The PDK used here is IHP SG13G2 with a modified .lib file: the timing, capacitance and power values were changed, while the .lef, .gds and wire RC files are unchanged. All results below are for the modified .lib, and differ from what the original PDK gives.

**src/rtl/shift_arbiter_pkg.sv**
```systemverilog
// Shared constants and types for the two-requester shift arbiter.
package shift_arbiter_pkg;

  localparam int unsigned DATA_WIDTH  = 32;
  localparam int unsigned SHAMT_WIDTH = 5;

  localparam logic OP_SLL = 1'b0;
  localparam logic OP_SRA = 1'b1;

  localparam logic ST_IDLE = 1'b0;
  localparam logic ST_HOLD = 1'b1;

  typedef struct packed {
    logic                   op;
    logic [DATA_WIDTH-1:0]  data;
    logic [SHAMT_WIDTH-1:0] shamt;
  } shift_req_t;

endpackage

```
**src/rtl/shift_rr_grant.sv**
```systemverilog
// Two-way round-robin grant; last_grant_q records the most recently accepted requester.
module shift_rr_grant (
  input  logic clock,
  input  logic reset,
  input  logic valid0_i,
  input  logic valid1_i,
  input  logic slot_free_i,
  output logic ready0_o,
  output logic ready1_o
);

  logic last_grant_q, last_grant_d;
  logic grant0, grant1;

  always_comb begin
    // On contention the requester that did not win last time goes first.
    grant0   = valid0_i & (~valid1_i | last_grant_q);
    grant1   = valid1_i & (~valid0_i | ~last_grant_q);
    ready0_o = slot_free_i & grant0 & ~reset;
    ready1_o = slot_free_i & grant1 & ~reset;

    last_grant_d = last_grant_q;
    if (ready0_o) begin
      last_grant_d = 1'b0;
    end else if (ready1_o) begin
      last_grant_d = 1'b1;
    end
  end

  always_ff @(posedge clock) begin
    if (reset) begin
      last_grant_q <= 1'b1;
    end else begin
      last_grant_q <= last_grant_d;
    end
  end

endmodule

```
**src/rtl/shift_sll.sv**
```systemverilog
// Logical left shift unit, zero fill.
module shift_sll (
  input  logic [31:0] data_i,
  input  logic [4:0]  shamt_i,
  output logic [31:0] result_o
);

  assign result_o = data_i << shamt_i;

endmodule

```
**src/rtl/shift_sra.sv**
```systemverilog
// Arithmetic right shift unit, sign fill from data_i[31].
module shift_sra (
  input  logic [31:0] data_i,
  input  logic [4:0]  shamt_i,
  output logic [31:0] result_o
);

  assign result_o = $unsigned($signed(data_i) >>> shamt_i);

endmodule

```
**src/rtl/shift_arbiter.sv**
```systemverilog
// Shares one sll/sra shift datapath between two requesters with a one-entry result slot.
module shift_arbiter #(
  parameter int unsigned DATA_WIDTH  = shift_arbiter_pkg::DATA_WIDTH,
  parameter int unsigned SHAMT_WIDTH = shift_arbiter_pkg::SHAMT_WIDTH
) (
  input  logic                   clock,
  input  logic                   reset,
  input  logic                   req0_valid,
  output logic                   req0_ready,
  input  logic                   req0_op,
  input  logic [DATA_WIDTH-1:0]  req0_data,
  input  logic [SHAMT_WIDTH-1:0] req0_shamt,
  input  logic                   req1_valid,
  output logic                   req1_ready,
  input  logic                   req1_op,
  input  logic [DATA_WIDTH-1:0]  req1_data,
  input  logic [SHAMT_WIDTH-1:0] req1_shamt,
  output logic                   resp0_valid,
  input  logic                   resp0_ready,
  output logic                   resp1_valid,
  input  logic                   resp1_ready,
  output logic [DATA_WIDTH-1:0]  resp_data,
  output logic                   busy
);

  import shift_arbiter_pkg::*;

  logic       state_q, state_d;
  logic       owner_q, owner_d;
  shift_req_t opnd_q, opnd_d;
  logic       slot_free;
  logic [DATA_WIDTH-1:0] sll_result, sra_result;

  // The slot frees in the same cycle the owner consumes, so accepts chain with no bubble.
  assign slot_free = (state_q == ST_IDLE) | (owner_q ? resp1_ready : resp0_ready);

  shift_rr_grant u_grant (
    .clock       (clock),
    .reset       (reset),
    .valid0_i    (req0_valid),
    .valid1_i    (req1_valid),
    .slot_free_i (slot_free),
    .ready0_o    (req0_ready),
    .ready1_o    (req1_ready)
  );

  always_comb begin
    state_d = state_q;
    owner_d = owner_q;
    opnd_d  = opnd_q;
    if (req0_ready) begin
      opnd_d  = '{op: req0_op, data: req0_data, shamt: req0_shamt};
      owner_d = 1'b0;
      state_d = ST_HOLD;
    end else if (req1_ready) begin
      opnd_d  = '{op: req1_op, data: req1_data, shamt: req1_shamt};
      owner_d = 1'b1;
      state_d = ST_HOLD;
    end else if (slot_free) begin
      state_d = ST_IDLE;
    end
  end

  always_ff @(posedge clock) begin
    if (reset) begin
      state_q <= ST_IDLE;
      owner_q <= 1'b0;
      opnd_q  <= '0;
    end else begin
      state_q <= state_d;
      owner_q <= owner_d;
      opnd_q  <= opnd_d;
    end
  end

  shift_sll u_sll (
    .data_i   (opnd_q.data),
    .shamt_i  (opnd_q.shamt),
    .result_o (sll_result)
  );

  shift_sra u_sra (
    .data_i   (opnd_q.data),
    .shamt_i  (opnd_q.shamt),
    .result_o (sra_result)
  );

  // Result is a pure function of the operand register, so it is stable across the hold.
  assign resp_data   = (opnd_q.op == OP_SRA) ? sra_result : sll_result;
  assign resp0_valid = (state_q == ST_HOLD) & ~owner_q;
  assign resp1_valid = (state_q == ST_HOLD) & owner_q;
  assign busy        = (state_q == ST_HOLD);

endmodule
```
**config.mk**
```make
export PLATFORM = ihp-sg13g2
export DESIGN_NAME = shift_arbiter
export DESIGN_NICKNAME = d
export VERILOG_FILES = /design/src/rtl/shift_arbiter_pkg.sv /design/src/rtl/shift_rr_grant.sv /design/src/rtl/shift_sll.sv /design/src/rtl/shift_sra.sv /design/src/rtl/shift_arbiter.sv
export SDC_FILE = /design/constraint.sdc
export NUM_CORES = 1
export LEC_CHECK = 0
export BUFFER_PORTS_ARGS = -buffer_cell sg13g2_buf_4
export CAP_MARGIN = 20
export CORE_ASPECT_RATIO = 0.7
export CORE_MARGIN = 20
export CORE_UTILIZATION = 50
export CTS_BUF_LIST = sg13g2_buf_8
export DETAILED_ROUTE_END_ITERATION = 8
export LIB_FILES = /design/modified/sg13g2_stdcell_typ_1p20V_25C.lib
export PLACE_DENSITY = 0.79
export SETUP_SLACK_MARGIN = 0.5
export SYNTH_ARGS = -nofsm -noshare
export SYNTH_HDL_FRONTEND = slang
export SYNTH_SLANG_ARGS = --single-unit
```
**constraint.sdc**
```tcl
create_clock -name clock -period 1.6 [get_ports clock]
set_clock_uncertainty 0.1 [all_clocks]
set_input_delay 0.32 -clock clock [delete_from_list [all_inputs] [get_ports clock]]
set_output_delay 0.32 -clock clock [all_outputs]
set_load 0.01 [all_outputs]
```
**ihp-sg13g2_excerpts/config.mk**
```make
# Excerpt of ihp-sg13g2/config.mk
# A value set with ?= is a default, which the design's own settings replace.
export DONT_USE_CELLS += \
sg13g2_lgcp_1 \
sg13g2_sighold \
sg13g2_slgcp_1 \
sg13g2_dfrbp_2
export IO_PLACER_V ?= Metal2
export IO_PLACER_H ?= Metal3
export MIN_ROUTING_LAYER    ?= Metal2
export MAX_ROUTING_LAYER    ?= Metal5
```
**ihp-sg13g2_excerpts/tech.lef**
```lef
# Excerpt of ihp-sg13g2/lef/sg13g2_tech.lef
LAYER Metal1
  TYPE ROUTING ;
  DIRECTION HORIZONTAL ;
  PITCH 0.42 ;
  WIDTH 0.16 ;
END Metal1
LAYER Metal2
  TYPE ROUTING ;
  DIRECTION VERTICAL ;
  PITCH 0.48 ;
  WIDTH 0.20 ;
END Metal2
LAYER Metal3
  TYPE ROUTING ;
  DIRECTION HORIZONTAL ;
  PITCH 0.42 ;
  WIDTH 0.20 ;
END Metal3
LAYER Metal4
  TYPE ROUTING ;
  DIRECTION VERTICAL ;
  PITCH 0.48 ;
  WIDTH 0.20 ;
END Metal4
LAYER Metal5
  TYPE ROUTING ;
  DIRECTION HORIZONTAL ;
  PITCH 0.42 ;
  WIDTH 0.20 ;
END Metal5
# Excerpt of ihp-sg13g2/lef/sg13g2_stdcell.lef
SITE CoreSite
  CLASS CORE ;
  SIZE 0.48 BY 3.78 ;
END CoreSite
```
**ihp-sg13g2_excerpts/setRC.tcl**
```tcl
# Excerpt of ihp-sg13g2/setRC.tcl
# kohm/um and pF/um, for estimates until the routed wires are extracted.
set_layer_rc -layer Metal2 -resistance 2.53519E-03 -capacitance 1.69121E-04
set_layer_rc -layer Metal3 -resistance 1.54329E-03 -capacitance 1.82832E-04
set_layer_rc -layer Metal4 -resistance 6.31424E-04 -capacitance 1.66454E-04
set_layer_rc -layer Metal5 -resistance 6.84051E-04 -capacitance 8.57431E-05
set_wire_rc -signal -resistance 2.07259E-03 -capacitance 1.73072E-04
set_wire_rc -clock -resistance 2.48603E-03 -capacitance 1.44812E-04
```
**ihp-sg13g2_excerpts/modified/cells.lib**
```liberty
/* Modified .lib (not the original IHP SG13G2 values) */
/* Excerpt of the modified library that the flow read. Cells: for some kinds of gate, the type with
   the most total area after synthesis of the first run. It also covers part of the worst setup path
   after synthesis of the first run. Some of that path's arcs have their delay table, with only the
   index points near the path's slews and loads. Where several tables fit an arc's edges, the
   slowest sets its delay; tables that set no delay on this path are left out. The other tables are
   samples, cut to their first index points. Everything else is left out. */
/* /design/modified/sg13g2_stdcell_typ_1p20V_25C.lib (modified) */
library (sg13g2_stdcell_typ_1p20V_25C) {
  delay_model : table_lookup;
  capacitive_load_unit (1,pf);
  leakage_power_unit : "1pW";
  time_unit : "1ns";
  voltage_unit : "1V";
  nom_voltage : 1.2;
  power_lut_template (POWER_7x7ds1) {
    variable_1 : input_transition_time;
    variable_2 : total_output_net_capacitance;
  }
  lu_table_template (TIMING_DELAY_7x7ds1) {
    variable_1 : input_net_transition;
    variable_2 : total_output_net_capacitance;
  }
  power_lut_template (passive_POWER_7x1ds1) {
    variable_1 : input_transition_time;
  }
  cell (sg13g2_a22oi_1) {
    area : 10.8486;
    cell_leakage_power : 347.163;
    pin (Y) {
      direction : "output";
      function : "!((A1*A2)+(B1*B2))";
      max_capacitance : 0.3;
      timing () {
        related_pin : "A1";
        timing_sense : negative_unate;
        timing_type : combinational;
        cell_rise (TIMING_DELAY_7x7ds1) {
          index_1 ("0.0186, 0.0966, 0.174");
          index_2 ("0.001, 0.0234");
          values ( \
            "0.0346082, 0.118752", \
            "0.0524979, 0.140068", \
            "0.0631363, 0.157811" \
          );
        }
      }
    }
    pin (A1) {
      direction : "input";
      capacitance : 0.00353812;
    }
    pin (A2) {
      direction : "input";
      capacitance : 0.00352909;
    }
    pin (B1) {
      direction : "input";
      capacitance : 0.00346317;
    }
    pin (B2) {
      direction : "input";
      capacitance : 0.00343754;
    }
  }
  cell (sg13g2_and3_1) {
    area : 12.7008;
    cell_leakage_power : 285.991;
    pin (X) {
      direction : "output";
      function : "(A*B*C)";
      max_capacitance : 0.3;
      timing () {
        related_pin : "A";
        timing_sense : positive_unate;
        timing_type : combinational;
        cell_rise (TIMING_DELAY_7x7ds1) {
          index_1 ("0.0186, 0.0966");
          index_2 ("0.001, 0.0234");
          values ( \
            "0.0485462, 0.0893743", \
            "0.065718, 0.106822" \
          );
        }
      }
    }
    pin (A) {
      direction : "input";
      capacitance : 0.00284001;
    }
    pin (B) {
      direction : "input";
      capacitance : 0.00281614;
    }
    pin (C) {
      direction : "input";
      capacitance : 0.00282518;
    }
  }
  cell (sg13g2_buf_8) {
    area : 23.5872;
    cell_leakage_power : 914.351;
    pin (X) {
      direction : "output";
      function : "A";
      max_capacitance : 2.4;
      timing () {
        related_pin : "A";
        timing_sense : positive_unate;
        timing_type : combinational;
        cell_fall (TIMING_DELAY_7x7ds1) {
          index_1 ("0.0186, 0.0966");
          index_2 ("0.001, 0.1872");
          values ( \
            "0.0460198, 0.0938663", \
            "0.0731445, 0.121874" \
          );
        }
      }
    }
    pin (A) {
      direction : "input";
      capacitance : 0.00813749;
    }
  }
  cell (sg13g2_dfrbpq_1) {
    area : 48.9888;
    cell_leakage_power : 1460.08;
    pin (Q) {
      direction : "output";
      function : "IQ";
      max_capacitance : 0.3;
      timing () {
        related_pin : "CLK";
        timing_sense : non_unate;
        timing_type : rising_edge;
        cell_rise (TIMING_DELAY_7x7ds1) {
          index_1 ("0.0186, 0.0966");
          index_2 ("0.001, 0.0234");
          values ( \
            "0.10004, 0.141796", \
            "0.124085, 0.166209" \
          );
        }
      }
    }
    pin (CLK) {
      direction : "input";
      capacitance : 0.00238192;
      internal_power () {
        rise_power (passive_POWER_7x1ds1) {
          index_1 ("0.0186, 0.0966, 0.174");
          values ( \
            "0.0142504, 0.013752, 0.0137861" \
          );
        }
      }
    }
    pin (D) {
      direction : "input";
      capacitance : 0.00122087;
    }
    pin (RESET_B) {
      direction : "input";
      capacitance : 0.00437453;
    }
    ff (IQ,IQN) {
      clear : "RESET_B'";
      clocked_on : "CLK";
      next_state : "D";
    }
  }
  cell (sg13g2_inv_1) {
    area : 5.4432;
    cell_leakage_power : 105.215;
    pin (Y) {
      direction : "output";
      function : "!(A)";
      max_capacitance : 0.3;
      timing () {
        related_pin : "A";
        timing_sense : negative_unate;
        timing_type : combinational;
        cell_rise (TIMING_DELAY_7x7ds1) {
          index_1 ("0.0186, 0.0966");
          index_2 ("0.001, 0.0234, 0.039");
          values ( \
            "0.0123388, 0.0509381, 0.0768822", \
            "0.0239, 0.0764274, 0.103405" \
          );
        }
      }
    }
    pin (A) {
      direction : "input";
      capacitance : 0.00341227;
    }
  }
  cell (sg13g2_mux4_1) {
    area : 38.1024;
    cell_leakage_power : 664.914;
    pin (X) {
      direction : "output";
      function : "(A0*(!S0*!S1))+(A1*(S0*!S1))+(A2*(!S0*S1))+(A3*(S0*S1))";
      max_capacitance : 0.3;
      timing () {
        related_pin : "A0";
        timing_sense : positive_unate;
        timing_type : combinational;
        cell_rise (TIMING_DELAY_7x7ds1) {
          index_1 ("0.0186, 0.0966");
          index_2 ("0.001, 0.0234");
          values ( \
            "0.0852457, 0.134649", \
            "0.105677, 0.155163" \
          );
        }
      }
      internal_power () {
        related_pin : "S1";
        rise_power (POWER_7x7ds1) {
          index_1 ("0.0186, 0.0966, 0.174");
          index_2 ("0.001, 0.0234");
          values ( \
            "0.0106342, 0.011062", \
            "0.0110537, 0.0115719", \
            "0.0114426, 0.0118346" \
          );
        }
      }
    }
    pin (A0) {
      direction : "input";
      capacitance : 0.00294934;
    }
    pin (A1) {
      direction : "input";
      capacitance : 0.00292532;
    }
    pin (A2) {
      direction : "input";
      capacitance : 0.00294791;
    }
    pin (A3) {
      direction : "input";
      capacitance : 0.00301338;
    }
    pin (S0) {
      direction : "input";
      capacitance : 0.00874371;
    }
    pin (S1) {
      direction : "input";
      capacitance : 0.00531913;
    }
  }
  cell (sg13g2_nand2_1) {
    area : 7.2576;
    cell_leakage_power : 198.239;
    pin (Y) {
      direction : "output";
      function : "!(A*B)";
      max_capacitance : 0.3;
      timing () {
        related_pin : "A";
        timing_sense : negative_unate;
        timing_type : combinational;
        cell_rise (TIMING_DELAY_7x7ds1) {
          index_1 ("0.0186, 0.0966, 0.174");
          index_2 ("0.001, 0.0234, 0.039");
          values ( \
            "0.0124949, 0.0477732, 0.0715528", \
            "0.0240381, 0.0712321, 0.0958601", \
            "0.0297986, 0.0898194, 0.117389" \
          );
        }
      }
    }
    pin (A) {
      direction : "input";
      capacitance : 0.00294365;
    }
    pin (B) {
      direction : "input";
      capacitance : 0.00303768;
    }
  }
  cell (sg13g2_nor3_2) {
    area : 16.3296;
    cell_leakage_power : 369.563;
    pin (Y) {
      direction : "output";
      function : "!(A+B+C)";
      max_capacitance : 0.6;
      timing () {
        related_pin : "A";
        timing_sense : negative_unate;
        timing_type : combinational;
        cell_rise (TIMING_DELAY_7x7ds1) {
          index_1 ("0.0186, 0.0966");
          index_2 ("0.001, 0.0468, 0.078");
          values ( \
            "0.0656312, 0.258042, 0.387119", \
            "0.089197, 0.283759, 0.413303" \
          );
        }
      }
    }
    pin (A) {
      direction : "input";
      capacitance : 0.0055293;
    }
    pin (B) {
      direction : "input";
      capacitance : 0.00552173;
    }
    pin (C) {
      direction : "input";
      capacitance : 0.00534898;
    }
  }
  cell (sg13g2_o21ai_1) {
    area : 9.072;
    cell_leakage_power : 262.145;
    pin (Y) {
      direction : "output";
      function : "!((A1+A2)*B1)";
      max_capacitance : 0.3;
      timing () {
        related_pin : "B1";
        timing_sense : negative_unate;
        timing_type : combinational;
        when : "(!A1 * A2)";
        cell_fall (TIMING_DELAY_7x7ds1) {
          index_1 ("0.0186, 0.0966, 0.174");
          index_2 ("0.001, 0.0234");
          values ( \
            "0.0225941, 0.0928115", \
            "0.0379758, 0.12203", \
            "0.0461438, 0.147007" \
          );
        }
      }
      internal_power () {
        related_pin : "B1";
        rise_power (POWER_7x7ds1) {
          index_1 ("0.0186, 0.0966, 0.174");
          index_2 ("0.001, 0.0234, 0.039");
          values ( \
            "0.00252016, 0.0032844, 0.00327306", \
            "0.00229194, 0.00293317, 0.00299116", \
            "0.00251259, 0.00271791, 0.00292082" \
          );
        }
      }
    }
    pin (A1) {
      direction : "input";
      capacitance : 0.00296696;
    }
    pin (A2) {
      direction : "input";
      capacitance : 0.00293973;
    }
    pin (B1) {
      direction : "input";
      capacitance : 0.00282447;
    }
  }
  cell (sg13g2_or2_1) {
    area : 9.072;
    pin (X) {
      direction : "output";
      function : "(A+B)";
      max_capacitance : 0.3;
      timing () {
        related_pin : "A";
        timing_sense : positive_unate;
        timing_type : combinational;
        cell_fall (TIMING_DELAY_7x7ds1) {
          index_1 ("0.0186, 0.0966");
          index_2 ("0.001, 0.0234");
          values ( \
            "0.0769645, 0.130622", \
            "0.101333, 0.155673" \
          );
        }
      }
    }
    pin (A) {
      direction : "input";
      capacitance : 0.00259219;
    }
    pin (B) {
      direction : "input";
      capacitance : 0.00241198;
    }
  }
  cell (sg13g2_or3_1) {
    area : 12.7008;
    cell_leakage_power : 263.354;
    pin (X) {
      direction : "output";
      function : "(A+B+C)";
      max_capacitance : 0.3;
    }
    pin (A) {
      direction : "input";
      capacitance : 0.00272394;
    }
    pin (B) {
      direction : "input";
      capacitance : 0.00265401;
    }
    pin (C) {
      direction : "input";
      capacitance : 0.00252323;
    }
  }
  cell (sg13g2_tiehi) {
    area : 7.2576;
    cell_leakage_power : 125.423;
    pin (L_HI) {
      direction : "output";
      function : "1";
    }
  }
}
```
The following results are with the modified .lib, not the original.
; Cells and area after synthesis of the first run, for the excerpt's cell types
[synth_cell_usage]
columns = lib_cell, count, area_um2
row1 = mux4_1, 73, 2781.5
row2 = dfrbpq_1, 41, 2008.5
row3 = o21ai_1, 76, 689.5
row4 = nor3_2, 41, 669.5
row5 = and3_1, 40, 508.0
row6 = buf_8, 21, 495.3
row7 = or3_1, 39, 495.3
row8 = a22oi_1, 26, 282.1
row9 = inv_1, 50, 272.2
row10 = nand2_1, 34, 246.8
row11 = or2_1, 3, 27.2
row12 = tiehi, 1, 7.3
row13 = types not in the excerpt (19), 354, 4015.3
row14 = all cells, 799, 12498.4

; Slew, load and delay along the worst setup path after synthesis of the first run
; No wires, ideal clock.
[synth_path_start]
path_type = input to output
port_arrival_ns = 0.3200
[synth_arcs]
columns = lib_cell, arc, edge_in_out, input_slew_ns, load_pF, cell_delay_ns
row1 = buf_1, A->X, fall->fall, 0.0000, 0.0097, 0.0483
row2 = inv_1, A->Y, fall->rise, 0.0287, 0.0087, 0.0278
row3 = o21ai_1, B1->Y, rise->fall, 0.0270, 0.0034, 0.0318
row4 = buf_4, A->X, fall->fall, 0.0304, 0.0201, 0.0594
row5 = or2_1, A->X, fall->fall, 0.0224, 0.0080, 0.0949
row6 = buf_8, A->X, fall->fall, 0.0352, 0.0513, 0.0648
row7 = buf_8, A->X, fall->fall, 0.0256, 0.0290, 0.0556
row8 = inv_1, A->Y, fall->rise, 0.0194, 0.0155, 0.0376
[synth_capture]
arrival_ns = 0.7403
required_ns = 1.1800
slack_ns = 0.4397

The following results are with the modified .lib, not the original.
==> results of run 1 <==
## stage by stage
| stage | cells | util | worst slack [ns] | cell area (um^2) |
|---|---|---|---|---|
| 2_1_floorplan | 839 | - | 0.457 | 12900 |
| 3_3_place_gp | 997 | 0.588 | 0.218 | 14200 |
| 3_5_place_dp | 997 | 0.588 | 0.175 | 14200 |
| 4_1_cts | 1066 | 0.654 | 0.238 | 15900 |
| 5_1_grt | 1098 | 0.679 | 0.164 | 16500 |
| 6_report | 1098 | 0.679 | 0.198 | 16500 |
## sequential cells by signal, summed over array words and instances (netlist names)
signal	cells
busy	1
u_grant.last_grant_q	1
owner_q	1
opnd_q	38
## synth_stat cells
| cell type | number |
|---|---|
| mux2_1 | 77 |
| o21ai_1 | 76 |
| nor2_1 | 75 |
| mux4_1 | 73 |
| inv_1 | 50 |
| buf_1 | 49 |
| dfrbpq_1 | 41 |
| nor3_2 | 41 |
| and3_1 | 40 |
| or3_1 | 39 |
| nand2_1 | 34 |
| a22oi_1 | 26 |
| buf_2 | 25 |
| a21oi_1 | 24 |
| buf_8 | 21 |
| nand3_1 | 19 |
| buf_4 | 18 |
| and2_1 | 15 |
| a221oi_1 | 12 |
| nand2b_1 | 8 |
| nor2b_1 | 8 |
| a21o_1 | 7 |
| nand4_1 | 4 |
| buf_16 | 3 |
| nor2_2 | 3 |
| nor3_1 | 3 |
| or2_1 | 3 |
| nor4_1 | 2 |
| nor2b_2 | 1 |
| nor4_2 | 1 |
| tiehi | 1 |
## critical path, cell delays in order (launching register included)
cell      delay [ns]
dfrbpq_2        0.14
buf_8           0.07
buf_4           0.06
mux4_1          0.15
nand2_2         0.04
o21ai_1         0.03
buf_2           0.08
buf_1           0.05
a22oi_1         0.04
a22oi_1         0.09
buf_4           0.09
## per-layer routing
metal / wire (um) / part of all wire
Metal5: 200 / 0.0055
Metal4: 3350 / 0.092
Metal3: 16400 / 0.45
Metal2: 16500 / 0.45
## power by group through the flow
stage	clock network, W	logic, W	registers [W]
6_report	0.000855	0.00298	0.00202
5_1_grt	0.000908	0.00310	0.00203
4_1_cts	0.000865	0.00274	0.00201
3_5_place_dp	0	0.00241	0.00201
3_3_place_gp	0	0.00238	0.00201
2_1_floorplan	0	0.00185	0.00195
## cell type report
class,instances,area (um^2),share of cell area
clock inverter,7,38.1,0.00232
sequential,41,2020,0.123
timing repair buffer,359,4650,0.282
tie,41,298,0.0181
multi-input combinational,591,8940,0.543
inverter,50,305,0.0185
clock buffer,9,212,0.0129
## worst max path at each step
stage | end | from | cells after the start
floorplan | req0_ready | resp0_ready | 7
detailed placement | resp_data[22] | opnd_q[2]$_SDFFE_PP0P_ | 8
global route | resp_data[28] | opnd_q[2]$_SDFFE_PP0P_ | 11
CTS | resp_data[26] | opnd_q[2]$_SDFFE_PP0P_ | 7
finish | resp_data[28] | opnd_q[0]$_SDFFE_PP0P_ | 10
global placement | resp_data[12] | opnd_q[0]$_SDFFE_PP0P_ | 7
## timing repair
action | CTS | global route
gates resized for setup | 165 | 73
setup endpoints to repair | 66 | 55
pin swaps | 27 | 28
setup buffers | 53 | 32
endpoints found under the hold margin | 0 | 0
cloned | 0 | 0
## cells by family after synthesis
| family | synth area share |
|---|---|
| and+or+nand+nor | 0.248 |
| buffers and inverters | 0.140 |
| muxes | 0.334 |
| AOI/OAI and AO/OA | 0.116 |
| DFF | 0.161 |
| other | 0.000581 |
==> flow_metrics.py, run 1 <==
metrics = {
    "worst_setup_path": {
        "path_max_fanout": 8,
        "required_ns": 1.18,
        "worstSetupEndpointType": "output port",
        "reg2reg_from": "owner_q$_SDFFE_PP0P_",
        "r2r_slack_ns": 0.56,
        "path_class": "register to output port",
        "rr_worst_depth": 9,
        "startpoint_type": "register",
        "cp.arrival_ns": 0.98,
        "r2r_end": "opnd_q[1]$_SDFFE_PP0P_",
    },
    "grt": {
        "busiest_layer": "Metal2",
        "first_global_vias": 7500,
        "grt_max_degree": 9,
        "use_metal2": 0.277,
        "grt_pass1_wl_mm": 53.0,
        "antenna_found_initial": 0,
        "grt_overflow_total": 0,
        "use_metal4": 0.0102,
        "grt_util_metal3": 0.194,
        "grt_util_all_layers": 0.117,
    },
    "placed_design": {
        "dp.final_hpwl_mm": 26.4,
        "port_buffers": 118,
        "gp_congestion": 0.630,
    },
    "clocking": {
        "root_buffer": "buf_8",
        "cts_sinks": 41,
        "cts_made_buffers": 9,
        "cts_tree": "built",
        "path_clk_slew_ns": 0.02,
        "ctsHoldBuffers": 0,
        "ctsHtreeMaxLevel": 3,
        "clock_latency_ns": 0.12,
        "clockBufferDepth": 2,
    },
    "synth": {
        "syn_area_um2": 12500,
        "ys.warnings.count": 1,
        "syn-instance-count": 799,
        "synth_top_cell_by_area": "mux4_1",
        "syn_area_per_cell_um2": 15.6,
        "yosysTopAreaCellShare": 0.223,
        "synthTopCellsByArea": "mux4_1 22%, dfrbpq_1 16%, mux2_1 11%",
        "ys_seq_area_frac": 0.161,
        "ys_types": 31,
        "ys_seq_elements": 41,
    },
    "pwr": {
        "leakage_nw": 1270,
        "seqPwrFrac": 0.345,
        "combPwrFrac": 0.509,
        "power.density_nw_per_um2": 356,
        "power_switching_w": 0.00152,
        "internal-power_w": 0.00433,
        "ir_worst_vdd_v": 0.00393,
        "pwr-share-clk": 0.146,
        "switching_share": 0.260,
        "finalPower_w": 0.00586,
    },
    "sta": {
        "slew_viol_final": 0,
        "drv_fanout": 0,
        "hold_slack_ns": 0.131,
        "fmax_mhz": 713,
        "finalHoldViolations": 0,
        "layout_min_cycle_time_ns": 1.40,
        "fin_crit_sh": 0.876,
        "tightest_slew_ns": 0.222,
        "rsz0062_at_grt": "true",
        "final.setup.tns_ns": 0,
        "slew-limit-headroom": 0.912,
        "setup_viol": 0,
    },
    "min_path": {
        "hold_path_end": "u_grant.last_grant_q$_SDFFE_PP1P_",
        "hp-class": "register to register",
        "worstHoldPathCells": 2,
        "min_from": "u_grant.last_grant_q$_SDFFE_PP1P_",
    },
    "floorplan": {
        "start_util": 0.516,
        "nWellTaps": 0,
        "core_area_um2": 24200,
        "die_h_um": 172,
        "rows": 34,
        "pin_count": 119,
        "dieArea_um2": 39400,
        "die_w_um": 229,
    },
    "layout": {
        "final_cell_mix": "132 x buf_4, 130 x buf_1, 76 x o21ai_1",
        "drive_above_1_share": 0.317,
        "diodes": 0,
        "nets": 1175,
        "mostFrequentLayoutCell": "buf_4",
        "syn2layout_area_growth_pct": 31.7,
        "fillCellCount": 1101,
    },
    "route": {
        "via_count": 7650,
        "drc": 0,
        "firstDrtPassIters": 5,
        "drt_iter0_drc": 711,
        "totalWireLength_mm": 36.5,
        "ant_nets": 0,
        "detail_route.wl_per_cell_um": 33.3,
        "viasPerCell": 6.97,
    },
    "outcome": {
        "status": "finished clean",
    },
    "run": {
        "drv_cap": 0,
    },
}
Note: power is estimated with default switching activity, not from simulation.
==> run 2: changes to the inputs <==
- CORE_MARGIN: 20 -> default
The following results are with the modified .lib, not the original.
==> run 2 against run 1 <==
Global-route usage grew 0.28 points. Die area decreased by 5.0%. Register-to-register slack worse by 0.27 ns. Cell area is 4.6% higher. Clock power about the same. Sequential share of layout area is 0.50 points lower. First-iteration DRC count up 11%.
==> flow_metrics.py, run 2 (same netlist as run 1, synthesis figures left out) <==
metrics = {
    "worst_setup_path": {
        "cp_top_family": "buffers and inverters",
        "r2r_slack_ns": 0.29,
        "r2r_end": "busy$_SDFFE_PP0P_",
        "worstSetupEndpointType": "register",
        "cpPeakStageDelay_ns": 0.08,
        "cp_num_buf_inv": 17,
        "startpoint_type": "primary input",
        "rr_worst_depth": 19,
        "cp_common_cell": "buf_1",
        "path_class": "primary input to register",
        "critPathSlowestCell": "o21ai_1",
        "cp.arrival_ns": 1.33,
        "required_ns": 1.55,
        "reg2reg_from": "owner_q$_SDFFE_PP0P_",
        "path_cells": "buf_8 -> mux2_1 -> buf_1 -> buf_1 -> buf_2 -> buf_1 -> buf_1 -> buf_1 -> buf_1 -> buf_2 -> buf_2 -> buf_1 -> buf_1 -> buf_1 -> buf_2 -> buf_1 -> buf_2 -> buf_2 -> o21ai_1 -> and2_1",
        "path_max_fanout": 2,
    },
    "route": {
        "ant_nets": 0,
        "drc": 0,
        "drt_iter0_drc": 791,
        "via_count": 7801,
        "firstDrtPassIters": 5,
        "viasPerCell": 7.07,
        "totalWireLength_mm": 37.7,
        "detail_route.wl_per_cell_um": 34.2,
    },
    "outcome": {
        "status": "finished clean",
    },
    "grt": {
        "grt_overflow_total": 0,
        "grt_max_degree": 9,
        "grt_util_all_layers": 0.120,
        "grt_pass1_wl_mm": 52.8,
        "first_global_vias": 7525,
        "antenna_found_initial": 0,
    },
    "clocking": {
        "clock_latency_ns": 0.13,
        "cts_tree": "built",
        "cts_sinks": 41,
        "ctsHoldBuffers": 0,
        "ctsHtreeMaxLevel": 3,
        "clockBufferDepth": 2,
        "cts_made_buffers": 9,
        "path_clk_slew_ns": 0.02,
        "root_buffer": "buf_8",
    },
    "pwr": {
        "power_switching_w": 0.00155,
        "power.density_nw_per_um2": 350,
        "switching_share": 0.258,
        "internal-power_w": 0.00446,
        "leakage_nw": 1190,
        "combPwrFrac": 0.521,
        "seqPwrFrac": 0.337,
        "ir_worst_vdd_v": 0.00445,
        "pwr-share-clk": 0.143,
    },
    "placed_design": {
        "gp_congestion": 0.570,
        "dp.final_hpwl_mm": 26.0,
        "port_buffers": 118,
    },
    "sta": {
        "slew_viol_final": 0,
        "fin_crit_sh": 0.859,
        "finalHoldViolations": 0,
        "slew-limit-headroom": 0.916,
        "fmax_mhz": 728,
        "layout_min_cycle_time_ns": 1.37,
        "drv_fanout": 0,
        "rsz0062_at_grt": "true",
        "setup_viol": 0,
        "tightest_slew_ns": 0.210,
        "final.setup.tns_ns": 0,
    },
    "min_path": {
        "min_from": "u_grant.last_grant_q$_SDFFE_PP1P_",
        "worstHoldPathCells": 2,
        "hp-class": "register to register",
        "hold_path_end": "u_grant.last_grant_q$_SDFFE_PP1P_",
    },
    "layout": {
        "nets": 1180,
        "mostFrequentLayoutCell": "buf_4",
        "largest_reg_flops": 38,
        "regMostFlops": "opnd_q",
        "syn2layout_area_growth_pct": 37.7,
        "final_core_util": 0.710,
        "diodes": 0,
        "final_cell_mix": "126 x buf_4, 109 x buf_1, 76 x o21ai_1",
        "drive_above_1_share": 0.361,
    },
    "floorplan": {
        "die_h_um": 167,
        "pin_count": 119,
        "start_util": 0.516,
        "core_area_um2": 24200,
        "rows": 34,
        "die_w_um": 224,
        "nWellTaps": 0,
        "dieArea_um2": 37500,
    },
    "run": {
        "drv_cap": 0,
    },
}
run 2: changes by cell type in the layout (fill, tap and decap cells not counted), sizes merged:
cell  change
buf       +5
run 2: final cells by class:
class / instances / area, um^2
Clock buffer: 9 / 212
Tie cell: 41 / 298
Fill cell: 1059 / 7040
Sequential cell: 41 / 2020
Multi-Input combinational cell: 591 / 9000
Timing Repair Buffer: 364 / 5340
Clock inverter: 7 / 38.1
Inverter: 50 / 294
run 2: worst min-delay path: stages (launching register included):
cell and delay (ns):
dfrbpq_1 0.13, o21ai_1 0.06, nand2_1 0.02
run 2: metal layers:
metal   global-route usage  up-vias  wire, um
Metal2               0.287     3612     17500
Metal1                   -     3582         -
Metal3               0.193      561     16100
Metal5             0.00239        -       478
Metal4             0.00941       46      3670
run 2: timing repair:
action                                  4_1_cts  5_1_grt
resized for setup                           159      164
endpoints found under the hold margin         0        0
endpoints found under the setup margin       72       70
setup buffers                                55       40
cloned                                        0        0
pin swaps                                    32       40
run 2: worst max path at each step:
stage | depth (start not counted) | start | end
floorplan | 7 | resp0_ready | req0_ready
global placement | 8 | resp1_ready | opnd_q[1]$_SDFFE_PP0P_
detailed placement | 8 | resp1_ready | opnd_q[1]$_SDFFE_PP0P_
CTS | 7 | opnd_q[2]$_SDFFE_PP0P_ | resp_data[27]
global route | 8 | opnd_q[14]$_SDFFE_PP0P_ | resp_data[26]
finish | 20 | resp1_ready | busy$_SDFFE_PP0P_
run 2: power by group through the flow:
stage	sequential, W	clock, W	combinational, W
2_1_floorplan	0.00195	0	0.00185
3_3_place_gp	0.00202	0	0.00238
3_5_place_dp	0.00202	0	0.00241
4_1_cts	0.00201	0.000867	0.00271
5_1_grt	0.00203	0.000920	0.00327
6_report	0.00202	0.000858	0.00313
run 2: metrics by stage:
| step | instance area (um^2) | cells | hold slack [ns] | power [W] | worst slack, ns |
|---|---|---|---|---|---|
| detailed placement | 14300 | 992 | 0.130 | 0.00443 | 0.207 |
| CTS | 15800 | 1063 | 0.133 | 0.00559 | 0.243 |
| global route | 17200 | 1103 | 0.160 | 0.00622 | 0.155 |
| finish | 17200 | 1103 | 0.141 | 0.00601 | 0.226 |
| floorplan | 12900 | 839 | 0.106 | 0.00380 | 0.457 |
| global placement | 14300 | 992 | 0.118 | 0.00440 | 0.239 |
==> run 3: changes to the inputs <==
- clock period: 1.6 -> 1.5 ns (I/O delays scaled with it)
The following results are with the modified .lib, not the original.
==> run 3 against run 2 <==
Highest routed layer unchanged. Critical endpoint is now resp_data[6]. Combinational power rose by 5%. Critical path type is now register to output port. Setup slack worse by 0.13 ns. Non-clock buffer count is 12 lower. Clock-buffer cell count is the same. Clock power grew 7.0%. Via count down 2.3%. Final cell count decreased by 1.1%.
==> flow_metrics.py, run 3 (same netlist as run 1, synthesis figures left out) <==
metrics = {
    "sta": {
        "fmax_mhz": 713,
        "fin_crit_sh": 0.935,
        "final.setup.tns_ns": 0,
        "finalHoldViolations": 0,
        "tightest_slew_ns": 0.200,
        "rsz0062_at_grt": "true",
        "hold_slack_ns": 0.134,
        "slew-limit-headroom": 0.920,
        "setup_viol": 0,
        "layout_min_cycle_time_ns": 1.40,
        "drv_fanout": 0,
        "slew_viol_final": 0,
    },
    "worst_setup_path": {
        "path_max_fanout": 6,
        "worstSetupEndpointType": "output port",
        "startpoint_type": "register",
        "path_cells": "buf_2 -> buf_8 -> mux4_1 -> mux2_2 -> nor2_2 -> o21ai_1 -> a21o_1 -> buf_4",
        "required_ns": 1.10,
        "cpPeakStageDelay_ns": 0.18,
        "path_class": "register to output port",
        "cp.arrival_ns": 1.00,
        "critPathSlowestCell": "dfrbpq_2",
    },
    "clocking": {
        "clockBufferDepth": 2,
        "ctsHoldBuffers": 0,
        "ctsHtreeMaxLevel": 3,
        "cts_sinks": 41,
        "root_buffer": "buf_8",
        "clock_latency_ns": 0.12,
        "cts_tree": "built",
        "cts_made_buffers": 9,
        "path_clk_slew_ns": 0.02,
    },
    "layout": {
        "design_area_um2": 17100,
        "mostFrequentLayoutCell": "buf_4",
        "syn2layout_area_growth_pct": 36.4,
        "fillCellCount": 1086,
        "final_core_util": 0.703,
        "diodes": 0,
        "nets": 1168,
        "final_cell_mix": "121 x buf_4, 103 x buf_1, 76 x o21ai_1",
        "largest_reg_flops": 38,
        "regMostFlops": "opnd_q",
        "drive_above_1_share": 0.355,
    },
    "placed_design": {
        "gp_congestion": 0.593,
        "place_area_um2": 14300,
        "dp.final_hpwl_mm": 26.6,
        "port_buffers": 118,
    },
    "grt": {
        "first_global_vias": 7639,
        "grt_overflow_total": 0,
        "grt_max_degree": 9,
        "grt_util_all_layers": 0.122,
        "antenna_found_initial": 0,
        "grt_pass1_wl_mm": 53.9,
    },
    "route": {
        "drt_iter0_drc": 782,
        "totalWireLength_mm": 36.5,
        "detail_route.wl_per_cell_um": 33.5,
        "ant_nets": 0,
        "via_count": 7619,
        "drc": 0,
        "viasPerCell": 6.98,
        "firstDrtPassIters": 5,
    },
    "floorplan": {
        "start_util": 0.516,
        "pin_count": 119,
        "nWellTaps": 0,
        "die_w_um": 224,
        "die_h_um": 167,
        "core_area_um2": 24200,
        "rows": 34,
        "dieArea_um2": 37500,
    },
    "outcome": {
        "status": "finished clean",
    },
    "pwr": {
        "ir_worst_vdd_v": 0.00572,
        "power.density_nw_per_um2": 373,
        "finalPower_w": 0.00636,
        "leakage_nw": 1200,
    },
    "run": {
        "drv_cap": 0,
    },
    "min_path": {
        "hp-class": "register to register",
    },
}
## run 3: cell count changes in the layout (fill, tap and decap cells not counted)
cell / change
buf_1: -6
buf_16: -4
buf_2: -5
buf_4: -5
buf_8: +8
dfrbpq_1: +3
dfrbpq_2: -3
inv_4: -1
inv_8: +1
mux2_1: +3
mux2_2: -3
nand2_1: -1
nand2_2: +1
## run 3: worst paths after layout
| path | start | endpoint | slack (ns) | cells past startpoint |
|---|---|---|---|---|
| worst min-delay path | u_grant.last_grant_q$_SDFFE_PP1P_ | u_grant.last_grant_q$_SDFFE_PP1P_ | 0.13 | 2 |
| worst min register to register | u_grant.last_grant_q$_SDFFE_PP1P_ | u_grant.last_grant_q$_SDFFE_PP1P_ | 0.13 | 2 |
| worst max register to register | owner_q$_SDFFE_PP0P_ | opnd_q[14]$_SDFFE_PP0P_ | 0.42 | 12 |
| worst max-delay path | opnd_q[1]$_SDFFE_PP0P_ | resp_data[6] | 0.1 | 8 |
## run 3: layout make-up
cell class              count  area (um^2)  share of cell area
flip-flops and latches     41         2020               0.118
clock inverters             7         38.1             0.00223
tie cells                  41          298              0.0175
repair buffers            352         5180               0.304
clock buffers               9          212              0.0124
inverters                  50          301              0.0177
multi-input cells         591         9000               0.528
## run 3: stage by stage
step / instances / setup WS [ns]
after global placement: 994 / 0.191
after CTS: 1063 / 0.173
final: 1091 / 0.0976
after global routing: 1091 / 0.0535
after floorplan: 839 / 0.397
after detailed placement: 994 / 0.156
## run 3: critical path, delay by kind of cell, from the launching register on
family / cells / cell delay (ns)
compound gates: 2 / 0.19
buf+inv: 3 / 0.18
flops: 1 / 0.18
mux: 2 / 0.27
simple gates: 1 / 0.05
## run 3: timing repair
item                       in CTS  in global routing
pin swaps                      21                 40
gates resized for setup       208                 77
setup buffers                  53                 28
setup endpoints to repair      72                 74
## run 3: power by group
part           internal, W  switching, W
Clock             0.000611      0.000306
Combinational      0.00206       0.00123
Sequential         0.00206      0.000102
Total              0.00472       0.00164
## run 3: per-layer routing
metal   routed length [um]  vias up  track usage  part of all wire
Metal1                   -     3567            -                 -
Metal2               16700     3494        0.286              0.46
Metal3               16400      540        0.203              0.45
Metal4                3250       18      0.00894             0.089
Metal5                 173        -      0.00165            0.0047
